$ cat config.mk
export PLATFORM = ihp-sg13g2
export DESIGN_NAME = puf_seq_ctrl
export DESIGN_NICKNAME = d
export VERILOG_FILES = /design/src/rtl/puf_pkg.sv /design/src/rtl/puf_timer.sv /design/src/rtl/puf_seq_ctrl.sv
export SDC_FILE = /design/constraint.sdc
export NUM_CORES = 1
export LEC_CHECK = 0
export ABC_AREA = 1
export BUFFER_PORTS_ARGS = -buffer_cell sg13g2_buf_2
export CAP_MARGIN = 15
export CORE_ASPECT_RATIO = 1.2
export CORE_UTILIZATION = 55
export DETAILED_ROUTE_END_ITERATION = 12
export PLACE_DENSITY_LB_ADDON = 0.25
export SYNTH_ARGS = -nofsm -noshare
export SYNTH_HDL_FRONTEND = slang
export SYNTH_SLANG_ARGS = --single-unit
$ cat constraint.sdc
create_clock -name clk_i -period 4 [get_ports clk_i]
set_input_delay 0.2 -clock clk_i [delete_from_list [all_inputs] [get_ports clk_i]]
set_output_delay 0.2 -clock clk_i [all_outputs]
set_load 0.01 [all_outputs]
$ cat src/rtl/puf_pkg.sv
// Shared types and defaults for the PUF response sequencing controller.
package puf_pkg;

    typedef enum logic [2:0] {
        IDLE,
        ARM,
        RUN,
        NEXT,
        DONE
    } state_e;

    localparam int unsigned CHALL_W     = 8;
    localparam int unsigned N_BITS_DEF  = 8;
    localparam int unsigned TIMEOUT_DEF = 1023;

endpackage

$ cat src/rtl/puf_timer.sv
// Per-bit RUN cycle counter for the PUF controller; saturates instead of wrapping.
module puf_timer (
    input  logic        clk_i,
    input  logic        rst_i,
    input  logic        clear_i,
    input  logic        inc_i,
    input  logic [15:0] limit_i,
    output logic        expired_o
);

    logic [15:0] cnt_q, cnt_d;
    logic [16:0] cnt_next;

    assign cnt_next  = {1'b0, cnt_q} + 17'd1;
    // Fires on the cycle whose increment brings the count up to the limit.
    assign expired_o = inc_i && (cnt_next >= {1'b0, limit_i});

    always_comb begin
        cnt_d = cnt_q;
        if (clear_i) begin
            cnt_d = '0;
        end else if (inc_i && (cnt_q != 16'hFFFF)) begin
            cnt_d = cnt_next[15:0];
        end
    end

    always_ff @(posedge clk_i) begin
        if (rst_i) begin
            cnt_q <= '0;
        end else begin
            cnt_q <= cnt_d;
        end
    end

endmodule

$ cat src/rtl/puf_seq_ctrl.sv
// Sequences a PUF bit cell through N_BITS challenges and collects the responses
// into a word, flagging any bit that failed to resolve within TIMEOUT cycles.
module puf_seq_ctrl
    import puf_pkg::*;
#(
    parameter int unsigned N_BITS  = N_BITS_DEF,
    parameter int unsigned TIMEOUT = TIMEOUT_DEF
) (
    input  logic               clk_i,
    input  logic               rst_i,
    input  logic               start_i,
    input  logic [CHALL_W-1:0] seed_i,
    input  logic               bit_resp_i,
    input  logic               bit_finish_i,
    output logic               bit_en_o,
    output logic               bit_rst_o,
    output logic [CHALL_W-1:0] chall_o,
    output logic               busy_o,
    output logic               done_o,
    output logic [N_BITS-1:0]  resp_word_o,
    output logic               timeout_err_o
);

    localparam int unsigned IDX_W = 5;

    state_e             state_q, state_d;
    logic [CHALL_W-1:0] seed_q, seed_d;
    logic [IDX_W-1:0]   idx_q, idx_d;
    logic [N_BITS-1:0]  shift_q, shift_d;
    logic [N_BITS-1:0]  resp_q, resp_d;
    logic [CHALL_W-1:0] chall_q, chall_d;
    logic               err_q, err_d;
    logic               bit_en_q, bit_en_d;
    logic               bit_rst_q, bit_rst_d;
    logic               busy_q, busy_d;
    logic               done_q, done_d;
    logic               tmr_expired;

    // Counter is held clear outside RUN so every RUN phase starts from zero.
    puf_timer u_timer (
        .clk_i     (clk_i),
        .rst_i     (rst_i),
        .clear_i   (state_q != RUN),
        .inc_i     (state_q == RUN),
        .limit_i   (16'(TIMEOUT)),
        .expired_o (tmr_expired)
    );

    always_comb begin
        state_d = state_q;
        seed_d  = seed_q;
        idx_d   = idx_q;
        shift_d = shift_q;
        err_d   = err_q;

        unique case (state_q)
            IDLE: begin
                if (start_i) begin
                    seed_d  = seed_i;
                    idx_d   = '0;
                    shift_d = '0;
                    err_d   = 1'b0;
                    state_d = ARM;
                end
            end
            ARM: state_d = RUN;
            RUN: begin
                // A real result beats a simultaneous timeout.
                if (bit_finish_i) begin
                    shift_d = N_BITS'({shift_q, bit_resp_i});
                    state_d = NEXT;
                end else if (tmr_expired) begin
                    shift_d = N_BITS'({shift_q, 1'b0});
                    err_d   = 1'b1;
                    state_d = NEXT;
                end
            end
            NEXT: begin
                idx_d   = idx_q + IDX_W'(1);
                state_d = (idx_q == IDX_W'(N_BITS - 1)) ? DONE : ARM;
            end
            DONE:    state_d = IDLE;
            default: state_d = IDLE;
        endcase

        // Outputs are decoded from the next state so they register in step with it.
        resp_d    = (state_d == DONE) ? shift_q : resp_q;
        chall_d   = (state_d == ARM) ? (seed_d + CHALL_W'(idx_d)) : chall_q;
        bit_en_d  = (state_d == RUN);
        bit_rst_d = (state_d == IDLE) || (state_d == ARM) || (state_d == DONE);
        busy_d    = (state_d != IDLE);
        done_d    = (state_d == DONE);
    end

    always_ff @(posedge clk_i) begin
        if (rst_i) begin
            state_q   <= IDLE;
            seed_q    <= '0;
            idx_q     <= '0;
            shift_q   <= '0;
            resp_q    <= '0;
            chall_q   <= '0;
            err_q     <= 1'b0;
            bit_en_q  <= 1'b0;
            bit_rst_q <= 1'b1;
            busy_q    <= 1'b0;
            done_q    <= 1'b0;
        end else begin
            state_q   <= state_d;
            seed_q    <= seed_d;
            idx_q     <= idx_d;
            shift_q   <= shift_d;
            resp_q    <= resp_d;
            chall_q   <= chall_d;
            err_q     <= err_d;
            bit_en_q  <= bit_en_d;
            bit_rst_q <= bit_rst_d;
            busy_q    <= busy_d;
            done_q    <= done_d;
        end
    end

    assign bit_en_o      = bit_en_q;
    assign bit_rst_o     = bit_rst_q;
    assign chall_o       = chall_q;
    assign busy_o        = busy_q;
    assign done_o        = done_q;
    assign resp_word_o   = resp_q;
    assign timeout_err_o = err_q;

endmodule

$ cat ihp-sg13g2_excerpts/config.mk
# Some lines of ihp-sg13g2/config.mk
# The design's config.mk overrides what is set with ?=.
export DONT_USE_CELLS += \
sg13g2_lgcp_1 \
sg13g2_sighold \
sg13g2_slgcp_1 \
sg13g2_dfrbp_2
export IO_PLACER_V ?= Metal2
export IO_PLACER_H ?= Metal3
export CORE_MARGIN ?= 17.5
export PLACE_DENSITY ?= 0.65
export MIN_ROUTING_LAYER    ?= Metal2
export MAX_ROUTING_LAYER    ?= Metal5
$ cat ihp-sg13g2_excerpts/tech.lef
# Some lines of ihp-sg13g2/lef/sg13g2_tech.lef
LAYER Metal2
  TYPE ROUTING ;
  DIRECTION VERTICAL ;
  PITCH 0.48 ;
  WIDTH 0.20 ;
END Metal2
LAYER Metal3
  TYPE ROUTING ;
  DIRECTION HORIZONTAL ;
  PITCH 0.42 ;
  WIDTH 0.20 ;
END Metal3
LAYER Metal4
  TYPE ROUTING ;
  DIRECTION VERTICAL ;
  PITCH 0.48 ;
  WIDTH 0.20 ;
END Metal4
LAYER Metal5
  TYPE ROUTING ;
  DIRECTION HORIZONTAL ;
  PITCH 0.42 ;
  WIDTH 0.20 ;
END Metal5
# Some lines of ihp-sg13g2/lef/sg13g2_stdcell.lef
SITE CoreSite
  CLASS CORE ;
  SIZE 0.48 BY 3.78 ;
END CoreSite
$ cat ihp-sg13g2_excerpts/setRC.tcl
# Some lines of ihp-sg13g2/setRC.tcl
# Resistance in kohm and capacitance in pF, per um of wire. Final timing uses extracted values instead.
set_layer_rc -layer Metal2 -resistance 2.53519E-03 -capacitance 1.69121E-04
set_layer_rc -layer Metal3 -resistance 1.54329E-03 -capacitance 1.82832E-04
set_layer_rc -layer Metal4 -resistance 6.31424E-04 -capacitance 1.66454E-04
set_layer_rc -layer Metal5 -resistance 6.84051E-04 -capacitance 8.57431E-05
set_wire_rc -signal -resistance 2.07259E-03 -capacitance 1.73072E-04
set_wire_rc -clock -resistance 2.48603E-03 -capacitance 1.44812E-04
$ cat ihp-sg13g2_excerpts/cells.lib
/* An excerpt, not the whole library; the values are those that the flow read. It holds, for a
   selection of cell families, the type with the most instances after synthesis of the first run. It
   also covers part of the worst setup path after layout of the first run. Some of that path's arcs
   have their delay table, in full. Everything else is left out. */
/* ihp-sg13g2/lib/sg13g2_stdcell_typ_1p20V_25C.lib */
library (sg13g2_stdcell_typ_1p20V_25C) {
  delay_model : table_lookup;
  capacitive_load_unit (1,pf);
  leakage_power_unit : "1pW";
  time_unit : "1ns";
  voltage_unit : "1V";
  nom_temperature : 25;
  nom_voltage : 1.2;
  operating_conditions (sg13g2_stdcell_typ_1p20V_25C) {
    process : 1;
    temperature : 25;
    voltage : 1.2;
  }
  lu_table_template (TIMING_DELAY_7x7ds1) {
    variable_1 : input_net_transition;
    variable_2 : total_output_net_capacitance;
  }
  cell (sg13g2_a21oi_1) {
    area : 9.072;
    cell_leakage_power : 114.477;
    pin (Y) {
      direction : "output";
      function : "!((A1*A2)+B1)";
    }
    pin (A1) {
      direction : "input";
      capacitance : 0.00301392;
      rise_capacitance : 0.00298592;
      fall_capacitance : 0.00304192;
    }
    pin (A2) {
      direction : "input";
      capacitance : 0.00304949;
      rise_capacitance : 0.00309582;
      fall_capacitance : 0.00300316;
    }
    pin (B1) {
      direction : "input";
      capacitance : 0.00287829;
      rise_capacitance : 0.0029488;
      fall_capacitance : 0.00280779;
    }
  }
  cell (sg13g2_buf_1) {
    area : 7.2576;
    pin (X) {
      direction : "output";
      function : "A";
      timing () {
        related_pin : "A";
        timing_sense : positive_unate;
        timing_type : combinational;
        cell_fall (TIMING_DELAY_7x7ds1) {
          index_1 ("0.0186, 0.0966, 0.174, 0.3294, 0.6408, 1.263, 2.5074");
          index_2 ("0.001, 0.0234, 0.039, 0.0648, 0.108, 0.18, 0.3");
          values ( \
            "0.0526983, 0.107891, 0.142774, 0.200168, 0.296146, 0.455843, 0.722237", \
            "0.0854813, 0.142136, 0.177085, 0.234525, 0.330515, 0.491617, 0.756459", \
            "0.105421, 0.163464, 0.198522, 0.256115, 0.352066, 0.511884, 0.778005", \
            "0.132725, 0.194589, 0.229552, 0.287209, 0.383192, 0.54323, 0.809102", \
            "0.16867, 0.237272, 0.27227, 0.32979, 0.425438, 0.585066, 0.851331", \
            "0.212305, 0.292907, 0.329177, 0.387075, 0.482603, 0.641712, 0.908017", \
            "0.262584, 0.362418, 0.402889, 0.463657, 0.559591, 0.719389, 0.985341" \
          );
        }
      }
    }
    pin (A) {
      direction : "input";
      capacitance : 0.00226339;
      rise_capacitance : 0.00229273;
      fall_capacitance : 0.00223405;
    }
  }
  cell (sg13g2_dfrbpq_1) {
    area : 48.9888;
    cell_leakage_power : 510.516;
    pin (Q) {
      direction : "output";
      function : "IQ";
    }
    pin (CLK) {
      direction : "input";
      capacitance : 0.00276968;
      rise_capacitance : 0.00296935;
      fall_capacitance : 0.00253673;
    }
    pin (D) {
      direction : "input";
      capacitance : 0.00141962;
      rise_capacitance : 0.00140953;
      fall_capacitance : 0.00142972;
    }
    pin (RESET_B) {
      direction : "input";
      capacitance : 0.00508666;
      rise_capacitance : 0.00509659;
      fall_capacitance : 0.00507838;
    }
    ff (IQ,IQN) {
      clear : "RESET_B'";
      clocked_on : "CLK";
      next_state : "D";
    }
  }
  cell (sg13g2_nand2_1) {
    area : 7.2576;
    cell_leakage_power : 81.2456;
    pin (Y) {
      direction : "output";
      function : "!(A*B)";
      timing () {
        related_pin : "A";
        timing_sense : negative_unate;
        timing_type : combinational;
        cell_rise (TIMING_DELAY_7x7ds1) {
          index_1 ("0.0186, 0.0966, 0.174, 0.3294, 0.6408, 1.263, 2.5074");
          index_2 ("0.001, 0.0234, 0.039, 0.0648, 0.108, 0.18, 0.3");
          values ( \
            "0.022718, 0.0868603, 0.130096, 0.20142, 0.320847, 0.520133, 0.85146", \
            "0.0437056, 0.129513, 0.174291, 0.246105, 0.365471, 0.565524, 0.89649", \
            "0.0541793, 0.163308, 0.213434, 0.287968, 0.407899, 0.606988, 0.938816", \
            "0.0673349, 0.215685, 0.278617, 0.36541, 0.493274, 0.695091, 1.0268", \
            "0.0822709, 0.29173, 0.37664, 0.49014, 0.644312, 0.865312, 1.20561", \
            "0.0964593, 0.388683, 0.511224, 0.665425, 0.871485, 1.1448, 1.53076", \
            "0.10454, 0.507495, 0.681373, 0.905076, 1.19194, 1.56387, 2.05647" \
          );
        }
      }
    }
    pin (A) {
      direction : "input";
      capacitance : 0.00288593;
      rise_capacitance : 0.00292764;
      fall_capacitance : 0.00284422;
    }
    pin (B) {
      direction : "input";
      capacitance : 0.00297812;
      rise_capacitance : 0.00309603;
      fall_capacitance : 0.0028602;
    }
  }
  cell (sg13g2_nor2b_1) {
    area : 9.072;
    pin (Y) {
      direction : "output";
      function : "!(A+!B_N)";
      timing () {
        related_pin : "B_N";
        timing_sense : positive_unate;
        timing_type : combinational;
        cell_rise (TIMING_DELAY_7x7ds1) {
          index_1 ("0.0186, 0.0966, 0.174, 0.3294, 0.6408, 1.263, 2.5074");
          index_2 ("0.001, 0.0234, 0.039, 0.0648, 0.108, 0.18, 0.3");
          values ( \
            "0.0718906, 0.203199, 0.292994, 0.441362, 0.689935, 1.10338, 1.79305", \
            "0.105429, 0.236985, 0.327056, 0.475574, 0.724119, 1.13847, 1.82787", \
            "0.126989, 0.258726, 0.348764, 0.49739, 0.746092, 1.15988, 1.85035", \
            "0.15766, 0.290193, 0.380441, 0.529099, 0.777586, 1.19165, 1.88131", \
            "0.199678, 0.335331, 0.425212, 0.574097, 0.822785, 1.23694, 1.92687", \
            "0.257633, 0.399417, 0.489182, 0.638048, 0.887326, 1.3009, 1.99071", \
            "0.33249, 0.488753, 0.578974, 0.728364, 0.977157, 1.39116, 2.08124" \
          );
        }
      }
    }
    pin (A) {
      direction : "input";
      capacitance : 0.00292348;
      rise_capacitance : 0.00299738;
      fall_capacitance : 0.00284958;
    }
    pin (B_N) {
      direction : "input";
      capacitance : 0.00226593;
      rise_capacitance : 0.00229613;
      fall_capacitance : 0.00223574;
    }
  }
}
# Cells and area after synthesis of the first run, for the excerpt's cell types
# synth_cell_usage
cell_type,n,area_um2
dfrbpq_1,60,2939.3
a21oi_1,46,417.3
nand2_1,44,319.3
buf_1,9,65.3
nor2b_1,5,45.4
types not in the excerpt (21),178,1560.4
total,342,5347.0

# Worst setup path after layout of the first run, arc by arc
# Extracted parasitics: loads include the wires, and delays are computed at the effective capacitance, not at the whole load.
# layout_launch
path_kind,reg2reg
launch_clock_arrival_ns,0.3218
# layout_path_arcs
cell_type,pins,edges,wire_delay_in_ns,input_slew_ns,load_pF,arc_delay_ns,out_arrival_ns
dfrbpq_1,CLK to Q,rise to fall,0.0000,0.0297,0.0191,0.2038,0.5256
nor2_2,A to Y,fall to rise,0.0001,0.0662,0.0093,0.0800,0.6057
nand2_1,B to Y,rise to fall,0.0001,0.0618,0.0369,0.2037,0.8095
buf_1,A to X,fall to fall,0.0005,0.2148,0.0391,0.2063,1.0163
o21ai_1,A2 to Y,fall to rise,0.0009,0.1273,0.0156,0.2069,1.2241
xnor2_1,A to Y,rise to rise,0.0002,0.1908,0.0098,0.1606,1.3848
nand2_1,B to Y,rise to fall,0.0000,0.1207,0.0032,0.0748,1.4597
nand2_1,A to Y,fall to rise,0.0000,0.0506,0.0116,0.0658,1.5255
nand2_1,A to Y,rise to fall,0.0001,0.0611,0.0034,0.0536,1.5792
nand2_1,A to Y,fall to rise,0.0000,0.0430,0.0105,0.0594,1.6387
nand2_1,A to Y,rise to fall,0.0001,0.0555,0.0078,0.0723,1.7110
nand2_2,A to Y,fall to rise,0.0001,0.0654,0.0212,0.0669,1.7780
nand3_1,A to Y,rise to fall,0.0004,0.0614,0.0082,0.1037,1.8821
nand2b_1,B to Y,fall to rise,0.0001,0.0939,0.0032,0.0592,1.9414
nor2b_1,B_N to Y,rise to rise,0.0000,0.0423,0.0060,0.1114,2.0529
nor2b_1,A to Y,rise to fall,0.0001,0.0702,0.0023,0.0399,2.0928
# layout_path_end
arrival_ns,2.0928
required_ns,4.2108
setup_slack_ns,2.1180

==> results by group, run 1 <==
Clock network
  • Clk slew on worst S/H paths: 0.03 ns
  • Clock sink count: 60
  • Clock Path Buffers: 2
  • CTS tree: built
  • # resized after CTS: 0
  • # H-tree levels: 4
  • CTS Root Cell: buf_4
  • Hold Buf Count CTS: 0
  • Setup Fix Bufs, Post-CTS: 0
  • Clock Latency Late Sink: 0.32 ns
  • CTS Buf Count: 17

Pwr
  • LEAKAGE: 214 nW
  • Peak VDD IR: 1940 uV
  • Pwr dens: 221 nW/um2

Logic synthesis
  • Post-synthesis area per instance: 15.6 um2
  • Yosys warns: 1
  • Syn Std Cell Area: 5350 um2
  • #FFs+latches synth: 60
  • Cells after Synth: 342
  • Synth cell types: 26
  • Post-synthesis sequential area ratio: 55.0%

Floorplanning
  • Chip width: 125 um
  • Die span in y: 143 um
  • Initial Utilization: 56.6%
  • Die area: 17900 um2
  • Core area: 9450 um2
  • N_taps: 0
  • Row cnt: 28
  • # IOs: 34

Drt
  • DRT antenna net count: 0
  • Routed wire length: 8220 um
  • DRT iter0 DRCs: 104
  • Vias post-DR: 2318
  • Via density: 5.06
  • Pre-antenna DRT Iters: 4
  • Number of remaining DRC errors: 0
  • DR WL/cell: 17.9 um

Setup path
  • Crit Path Class: reg2reg
  • Worst path cell trace: nor2_2 > nand2_1 > buf_1 > o21ai_1 > xnor2_1 > nand2_1 > nand2_1 > nand2_1 > nand2_1 > nand2_1 > nand2_2 > nand3_1 > nand2b_1 > nor2b_1 > nor2b_1
  • Crit end category: register
  • Crit path top cell by count: nand2_1
  • FF-to-FF Start: state_q[0]
  • Critical path's slowest cell: buf_1
  • Crit path DAT: 2.09 ns
  • Critical Path Fanout Max: 8
  • Req. time, crit path: 4.21 ns
  • Crit-path max cell delay: 0.21 ns
  • Setup crit start: state_q[0]
  • Startpoint Class: register

Global route
  • First-pass GRT wire length: 13700 um
  • Largest net degree at the start of global routing: 17
  • Initial antenna violation count: 0
  • GRT Resource Usage Total: 7.04%
  • Vias in the first global route: 2388
  • Grt ovf: 0

Placement
  • IO Port Bufs: 33
  • HPWL after DPL: 6480 um
  • Post-DP Area: 6070 um2
  • Inst Count DP: 437
  • RePlAce Congestion: 0.463

Hold path
  • Min-Delay Path Class: in2reg
  • Worst hold start: bit_resp_i

Final layout
  • Final Cell Area: 6490 um2
  • Non-Filler Instances: 458
  • Layout Utilization: 68.6%
  • Number of fill cells: 476
  • # diodes: 0
  • Layout Nets: 469
  • FF+latch area: 2940 um2
  • Share of cells above drive strength 1: 15.5%
  • Most frequent cells in the layout: dfrbpq_1 (60), tiehi (60), inv_1 (48)
  • Area of the multi-input gates: 2030 um2
  • Area Growth Syn to Fin: 21.3%

STA
  • Setup Skew: 0.00303 ns
  • Max_slew headroom: 90.0%
  • Max-fanout violation count: 1
  • Max-slew violation count: 0
  • Final Hold Viols: 0
  • Final period utilization: 47.1%
  • Tightest Pin Transition: 0.251 ns
  • Setup violations, final: 0
  • Post-route minimum period: 1.88 ns
  • Unrepaired setup endpoints after global routing: no
  • Fmax: 0.531 GHz
  • Setup TNS Final: 0 ns

Status
  • Failing checks: max-fanout violations
  • Run status: finished, violations left

Run
  • Max cap viols: 0
==> registers in the layout (all words and copies together), names as in the netlist <==
register,cells
bit_en_o,1
bit_rst_o,1
busy_o,1
chall_o,8
idx_q,5
resp_word_o,8
seed_q,8
shift_q,8
state_q,3
timeout_err_o,1
u_timer.cnt_q,16
==> per-stage QoR <==
stage	hold WS, ns	power [mW]	setup slack [ns]
after global placement	0.274	0.970	2.09
after global routing	0.0323	1.49	1.88
after CTS	0.0610	1.45	2.11
after detailed placement	0.280	0.973	2.06
final	0.0652	1.43	2.12
after floorplan	0.262	0.942	2.44
==> cells in the mapped netlist, drive strengths merged <==
library cell | count | share of area (%)
a21oi | 46 | 7.8
and2 | 2 | 0.34
buf | 11 | 1.9
dfrbpq | 60 | 55
inv | 47 | 5.0
nand2 | 53 | 7.8
nand2b | 10 | 1.7
nand3 | 16 | 2.7
nand3b | 1 | 0.24
nand4 | 3 | 0.61
nor2 | 33 | 5.0
nor2b | 6 | 1.1
nor3 | 3 | 0.51
nor4 | 2 | 0.41
o21ai | 31 | 5.3
or2 | 1 | 0.17
tiehi | 1 | 0.14
xnor2 | 12 | 3.3
xor2 | 4 | 1.1
==> path summary, 6_finish.rpt <==
path                       to  depth (start not counted)  slack (ns)
min reg2reg  u_timer.cnt_q[6]                          2        0.28
max                chall_o[7]                         15        2.12
max reg2reg        chall_o[7]                         15        2.12
min                shift_q[0]                          3        0.07
==> metal layers <==
| layer | vias to the layer above | wire length (um) | GRT usage (%) |
|---|---|---|---|
| Metal5 | - | 0 | 0 |
| Metal2 | 972 | 5020 | 20.3 |
| Metal3 | 30 | 3120 | 9.48 |
| Metal1 | 1316 | - | - |
| Metal4 | 0 | 80 | 0 |
==> final cells by class <==
cell class                      instances  area share (%)
Tie cell                               60            6.71
Clock inverter                          4           0.336
Multi-Input combinational cell        223            31.3
Inverter                               47            4.08
Clock buffer                           17            6.04
Sequential cell                        60            45.3
Timing Repair Buffer                   47            6.18
==> cell families (layout without fill, tap and decap cells) <==
group / count (synthesis) / after routing / synth area share, %
AOI/OAI and AO/OA: 77 / 77 / 13.1
and+or+nand+nor: 130 / 130 / 20.6
buffers and inverters: 58 / 115 / 6.89
other: 1 / 60 / 0.136
DFF: 60 / 60 / 55.0
xor gates and xnor gates: 16 / 16 / 4.34
==> worst max-delay path: cells and delay by family, from the launching register on <==
kind / cells / cell delay (ns)
xor gates and xnor gates: 1 / 0.16
and+or+nand+nor: 12 / 0.98
buffers and inverters: 1 / 0.21
AOI/OAI and AO/OA: 1 / 0.21
DFF: 1 / 0.20
==> power breakdown <==
| part | switching [mW] | internal, mW |
|---|---|---|
| Clock | 0.165 | 0.303 |
| Combinational | 0.0689 | 0.0401 |
| Sequential | 0.00821 | 0.849 |
(Power assumes the default switching activity.)
==> run 2: changes to the inputs <==
- ABC_AREA: 1 -> 0
- clock period: 4 -> 1.9 ns (I/O delays scaled with it)
==> run 2 against run 1 <==
  * Register-to-register slack lost 2.0 ns
  * Sequential share of layout area shrank 2.6 points
  * Via count grew 17%
  * Hold slack lost 0.046 ns
  * Largest cell class unchanged
  * Count of clock-buffer cells in the layout is the same
  * The run still ends with max-fanout violations unresolved
  * Design area grew 6.1%
  * Critical endpoint is now chall_o[6]
==> results by group, run 2 <==
Status
  • Run status: finished, violations left
  • Failing checks: max-fanout violations

Global route
  • GR Layer Usage Metal2: 20.8%
  • Largest net degree at the start of global routing: 17
  • GRT Resource Usage Total: 7.87%
  • Initial antenna violation count: 0
  • Vias in the first global route: 2679
  • Metal3 Usage GRT: 11.6%
  • Grt Metal4 use: 0%
  • First-pass GRT wire length: 16200 um
  • GR peak layer: Metal2
  • Grt ovf: 0

Clock network
  • Clk slew on worst S/H paths: 0.03 ns
  • CTS Root Cell: buf_4
  • Setup Fix Bufs, Post-CTS: 0
  • CTS tree: built
  • CTS Buf Count: 17
  • # H-tree levels: 4
  • Clock Path Buffers: 2
  • Clock Latency Late Sink: 0.33 ns
  • Clock sink count: 60

Logic synthesis
  • Dominant synthesized flop cell: dfrbpq_1
  • Top-count cell post-synth: dfrbpq_1
  • Post-synthesis sequential area ratio: 52.4%
  • Yosys warns: 1
  • Syn Std Cell Area: 5610 um2
  • Synth area leader: dfrbpq_1
  • Synth cell types: 29
  • Synth top area share: 52.4%
  • Area contributors post-synth: dfrbpq_1 (52%), a21oi_1 (7.0%), nand2_1 (5.7%)
  • #FFs+latches synth: 60
  • Cells after Synth: 347
  • Most frequent cells after synthesis: dfrbpq_1 (60), nand2_1 (44), a21oi_1 (43)
  • Post-synthesis area per instance: 16.2 um2

Floorplanning
  • N_taps: 0
  • Die span in y: 146 um
  • Core area: 9700 um2
  • Die area: 18500 um2
  • Chip width: 127 um
  • Initial Utilization: 57.8%
  • # IOs: 34
  • Row cnt: 28

Pwr
  • Flop pwr share: 58.9%
  • P_int: 2.54 mW
  • Pwr dens: 448 nW/um2
  • Clock network power share: 32.0%
  • Peak VDD IR: 4580 uV
  • Total Power: 3.09 mW
  • P_sw: 547 uW
  • LEAKAGE: 209 nW
  • Combinational share of power: 9.1%
  • Sw frac: 17.7%

STA
  • Setup TNS Final: 0 ns
  • Final period utilization: 93.9%
  • Max_slew headroom: 86.3%
  • Tightest Pin Transition: 0.343 ns
  • Setup Skew: 0.00365 ns
  • Max-slew violation count: 0
  • Max-fanout violation count: 1
  • Final Hold Viols: 0
  • Unrepaired setup endpoints after global routing: no
  • Fmax: 0.561 GHz
  • Post-route minimum period: 1.78 ns
  • Setup violations, final: 0

Drt
  • Via density: 5.73
  • Routed wire length: 9750 um
  • Metal3 WL: 4040 um
  • Number of remaining DRC errors: 0
  • Pre-antenna DRT Iters: 5
  • Metal4 WL post-DR: 419 um
  • DRT antenna net count: 0
  • Wl on Metal2: 5280 um
  • Vias post-DR: 2705
  • DRT iter0 DRCs: 199
  • DR WL/cell: 20.7 um

Final layout
  • Most frequent cells in the layout: dfrbpq_1 (60), tiehi (60), nand2_1 (44)
  • Layout Nets: 483
  • Layout Utilization: 70.9%
  • Final Cell Area: 6880 um2
  • Share of cells above drive strength 1: 11.4%
  • Non-Filler Instances: 472
  • # diodes: 0
  • Number of fill cells: 466
  • Largest register by flop count: u_timer.cnt_q
  • Max FFs per register: 16
  • Area Growth Syn to Fin: 22.7%

Setup path
  • Levels on crit path: 9
  • Critical Path Fanout Max: 7
  • Critical path's slowest cell: nor3_1
  • FF-to-FF Start: state_q[0]
  • Crit end category: register
  • Startpoint Class: register
  • Crit path top cell by count: a21oi_1
  • Buffers & Inverters on Critical Path: 1
  • Req. time, crit path: 2.11 ns
  • Crit-path max cell delay: 0.27 ns
  • Worst path cell trace: nand3b_1 > buf_1 > nor3_1 > a21o_1 > a21oi_1 > a21oi_1 > o21ai_1 > a221oi_1 > nand2b_1
  • Reg2reg end: chall_o[6]
  • Cells on worst reg2reg path: 9
  • Crit-path leading delay family: compound AO/OA/AOI/OAI gates
  • Crit path DAT: 2.00 ns
  • Crit Path Class: reg2reg
  • Reg2Reg Setup Slack: 0.12 ns

Placement
  • IO Port Bufs: 33
  • HPWL after DPL: 7490 um
  • Inst Count DP: 445
  • RePlAce Congestion: 0.461
  • Post-DP Area: 6370 um2

Hold path
  • Min-Delay Path Depth: 3
  • WHS Endpoint: seed_q[4]
  • Min-Delay Path Class: in2reg
  • Worst hold start: seed_i[4]

Run
  • Max cap viols: 0
==> run 2: cell count changes after synthesis, sizes merged, moves of 7 or more <==
| cell | previous run | this run |
|---|---|---|
| and2 | 2 | 11 |
| inv | 47 | 11 |
| nand2 | 53 | 44 |
| nand2b | 10 | 3 |
| nand3 | 16 | 23 |
| nor3 | 3 | 10 |
| o21ai | 31 | 22 |
==> run 2: final cells by class <==
type	instances	area, um2	area share (%)
multi-input combinational	261	2490	36.2
timing repair buffer	59	543	7.88
sequential	60	2940	42.7
clock buffer	17	392	5.69
inverter	11	59.9	0.870
clock inverter	4	21.8	0.316
tie	60	435	6.33
==> run 2: worst max-delay path by stage <==
stage,start,endpoint
2_1_floorplan,state_q[2],chall_o[6]
3_5_place_dp,state_q[0],chall_o[6]
3_3_place_gp,state_q[0],chall_o[6]
6_report,state_q[0],chall_o[6]
4_1_cts,state_q[0],chall_o[6]
5_1_grt,state_q[0],chall_o[6]
==> run 2: power by group through the flow <==
stage / combinational, mW / clock [mW] / sequential, mW
5_1_grt: 0.315 / 1.08 / 1.82
6_report: 0.280 / 0.988 / 1.82
3_3_place_gp: 0.263 / 0 / 1.83
2_1_floorplan: 0.185 / 0 / 1.83
4_1_cts: 0.278 / 1.01 / 1.82
3_5_place_dp: 0.268 / 0 / 1.83
==> run 2: logic make-up (layout without fill, tap and decap cells) <==
family	count (synthesis)	in the layout	share of synthesized area, %
flip-flops	60	60	52.4
multiplexers	5	5	1.62
XOR/XNOR	22	22	5.69
AND/OR/NAND/NOR	160	160	24.5
AO/OA/AOI/OAI	74	74	12.6
other	1	60	0.129
buffers and inverters	25	91	3.07
==> run 2: repair_timing <==
action / in CTS / in global routing
endpoints found under the hold margin: 6 / 0
gates resized for setup: 0 / 0
hold buffers: 6 / 0
==> run 2: metal layers <==
layer / part of all wire, % / vias up
Metal4: 4.3 / 4
Metal1: - / 1430
Metal3: 41 / 79
Metal5: 0.12 / -
Metal2: 54 / 1192
==> run 2: worst min-delay path: stages <==
cell,delay [ns]
buf_2,0.06
nand3_1,0.09
a21oi_1,0.07
==> run 2: metrics by stage <==
stage	setup slack (ns)	hold slack (ns)
floorplan	0.390	0.204
global placement	0.293	0.278
detailed placement	0.162	0.271
CTS	0.150	0.00796
global route	0.00679	0.00904
finish	0.117	0.0191
==> run 3: changes to the inputs <==
- CELL_PAD_IN_SITES_DETAIL_PLACEMENT: not set -> 1
- CELL_PAD_IN_SITES_GLOBAL_PLACEMENT: not set -> 1
- CORE_UTILIZATION: 55 -> 47
==> run 3 against run 2 <==
  * Final cell count increased by 0.64%
  * Flip-flop and latch count stayed put
  * First-iteration DRC count decreased by 18%
  * Non-clock buffer count increased by 3
  * Critical path depth did not move
  * Die area grew 13%
  * Largest cell class unchanged
  * Fmax rose by 1.6%
  * The flow still finishes with violations (max-fanout violations)
  * Critical path type unchanged
  * Register-to-register slack improved by 0.03 ns
  * Design area hardly changed
  * Clock skew barely moved
==> results by group, run 3 (same netlist as run 2, synthesis figures left out) <==
Floorplanning
  • Chip width: 135 um
  • Initial Utilization: 48.2%
  • Die area: 20800 um2
  • Core area: 11600 um2
  • N_taps: 0
  • Row cnt: 31
  • Die span in y: 155 um
  • # IOs: 34

Clock network
  • CTS Root Cell: buf_4
  • CTS Buf Count: 17
  • Clock sink count: 60
  • Clock Path Buffers: 2
  • Clock Latency Late Sink: 0.33 ns
  • # H-tree levels: 4
  • # resized after CTS: 0
  • Clk slew on worst S/H paths: 0.03 ns
  • CTS tree: built

Drt
  • DRT antenna net count: 0
  • DR WL/cell: 23.7 um
  • Metal3 WL: 4030 um
  • Routed wire length: 11200 um
  • Via density: 5.59
  • Pre-antenna DRT Iters: 4
  • Number of remaining DRC errors: 0
  • Metal4 WL post-DR: 339 um
  • Top layer in use: Metal4
  • DRT iter0 DRCs: 164
  • Vias post-DR: 2653
  • Wl on Metal2: 6870 um

Setup path
  • Crit end category: register
  • Crit Path Class: reg2reg
  • Critical Path Fanout Max: 7
  • Req. time, crit path: 2.11 ns
  • Startpoint Class: register
  • Cells on worst reg2reg path: 9
  • Crit path DAT: 1.97 ns

STA
  • Post-route minimum period: 1.76 ns
  • Setup Skew: 0.00395 ns
  • Unrepaired setup endpoints after global routing: no
  • Tightest Pin Transition: 0.370 ns
  • Max-slew violation count: 0
  • Final Hold Viols: 0
  • Fmax: 0.570 GHz
  • Setup TNS Final: 0 ns
  • Setup violations, final: 0
  • Max-fanout violation count: 1
  • Max_slew headroom: 85.2%
  • Final period utilization: 92.4%
  • Worst Setup Slack, final: 0.144 ns

Run
  • Max cap viols: 0

Final layout
  • Share of cells above drive strength 1: 11.4%
  • Number of fill cells: 812
  • # diodes: 0
  • Area Growth Syn to Fin: 22.7%
  • Max FFs per register: 16
  • Layout Utilization: 59.2%
  • Final Cell Area: 6890 um2
  • Most frequent cells in the layout: dfrbpq_1 (60), tiehi (60), nand2_1 (44)
  • Layout Nets: 486
  • Largest register by flop count: u_timer.cnt_q

Pwr
  • Sw frac: 18.5%
  • Pwr dens: 452 nW/um2
  • Combinational share of power: 9.3%
  • LEAKAGE: 280 nW
  • P_int: 2.54 mW
  • Clock network power share: 32.3%
  • Flop pwr share: 58.4%
  • Peak VDD IR: 7090 uV
  • Total Power: 3.11 mW
  • P_sw: 576 uW

Hold path
  • Min-Delay Path Depth: 4
  • Min-Delay Path Class: in2reg

Status
  • Run status: finished, violations left
  • Failing checks: max-fanout violations

Global route
  • Grt ovf: 0
  • GRT Resource Usage Total: 7.94%
  • Vias in the first global route: 2821
  • Largest net degree at the start of global routing: 17
  • Initial antenna violation count: 0
  • First-pass GRT wire length: 18000 um

Placement
  • RePlAce Congestion: 0.494
  • Post-Place Setup Slack: 0.164 ns
  • IO Port Bufs: 33
  • HPWL after DPL: 8540 um
  • Post-DP Area: 6390 um2
## run 3: changes by cell type in the layout (fill, tap and decap cells not counted)
cell / previous run / this run
buf_1: 20 / 25
dlygate4sd3_1: 6 / 4
## run 3: worst max-delay path: stages, from the launching register on
cell and delay [ns]:
dfrbpq_1 0.24, nand3b_1 0.24, buf_1 0.18, nor3_1 0.25, a21o_1 0.17, a21oi_1 0.11, a21oi_1 0.11, o21ai_1 0.08
a221oi_1 0.16, nand2b_1 0.10
## run 3: final cells by class
cell class              instances  area, um2  area share, %
flip-flops and latches         60       2940           42.7
multi-input cells             261       2490           36.2
repair buffers                 62        546           7.93
tie cells                      60        435           6.32
clock buffers                  17        392           5.69
inverters                      11       59.9          0.869
clock inverters                 4       21.8          0.316
## run 3: path summary, 6_finish.rpt
check	start	to	slack, ns
max	state_q[0]	chall_o[6]	0.14
min	bit_finish_i	timeout_err_o	0.03
max reg2reg	state_q[0]	chall_o[6]	0.14
min reg2reg	u_timer.cnt_q[13]	u_timer.cnt_q[13]	0.30
## run 3: power by group through the flow
| stage | registers (mW) | logic, mW | clock network, mW |
|---|---|---|---|
| after global placement | 1.83 | 0.276 | 0 |
| after CTS | 1.82 | 0.290 | 1.03 |
| final | 1.82 | 0.289 | 1.01 |
| after global routing | 1.82 | 0.326 | 1.09 |
| after detailed placement | 1.84 | 0.282 | 0 |
| after floorplan | 1.83 | 0.185 | 0 |
## run 3: repair_timing
action,CTS,global route
endpoints found under the setup margin,0,1
setup buffers,0,3
endpoints found under the hold margin,3,0
hold buffers,4,0
## run 3: metal layers
layer   up-vias  global-route usage (%)
Metal1     1428                       -
Metal3       43                    10.5
Metal2     1182                    22.3
Metal4        0                   0.310
Metal5        -                       0
## run 3: through the flow
step,instances,hold WS [ns]
floorplan,406,0.204
global placement,447,0.281
detailed placement,447,0.293
CTS,472,0.0174
global route,475,0.0257
finish,475,0.0320
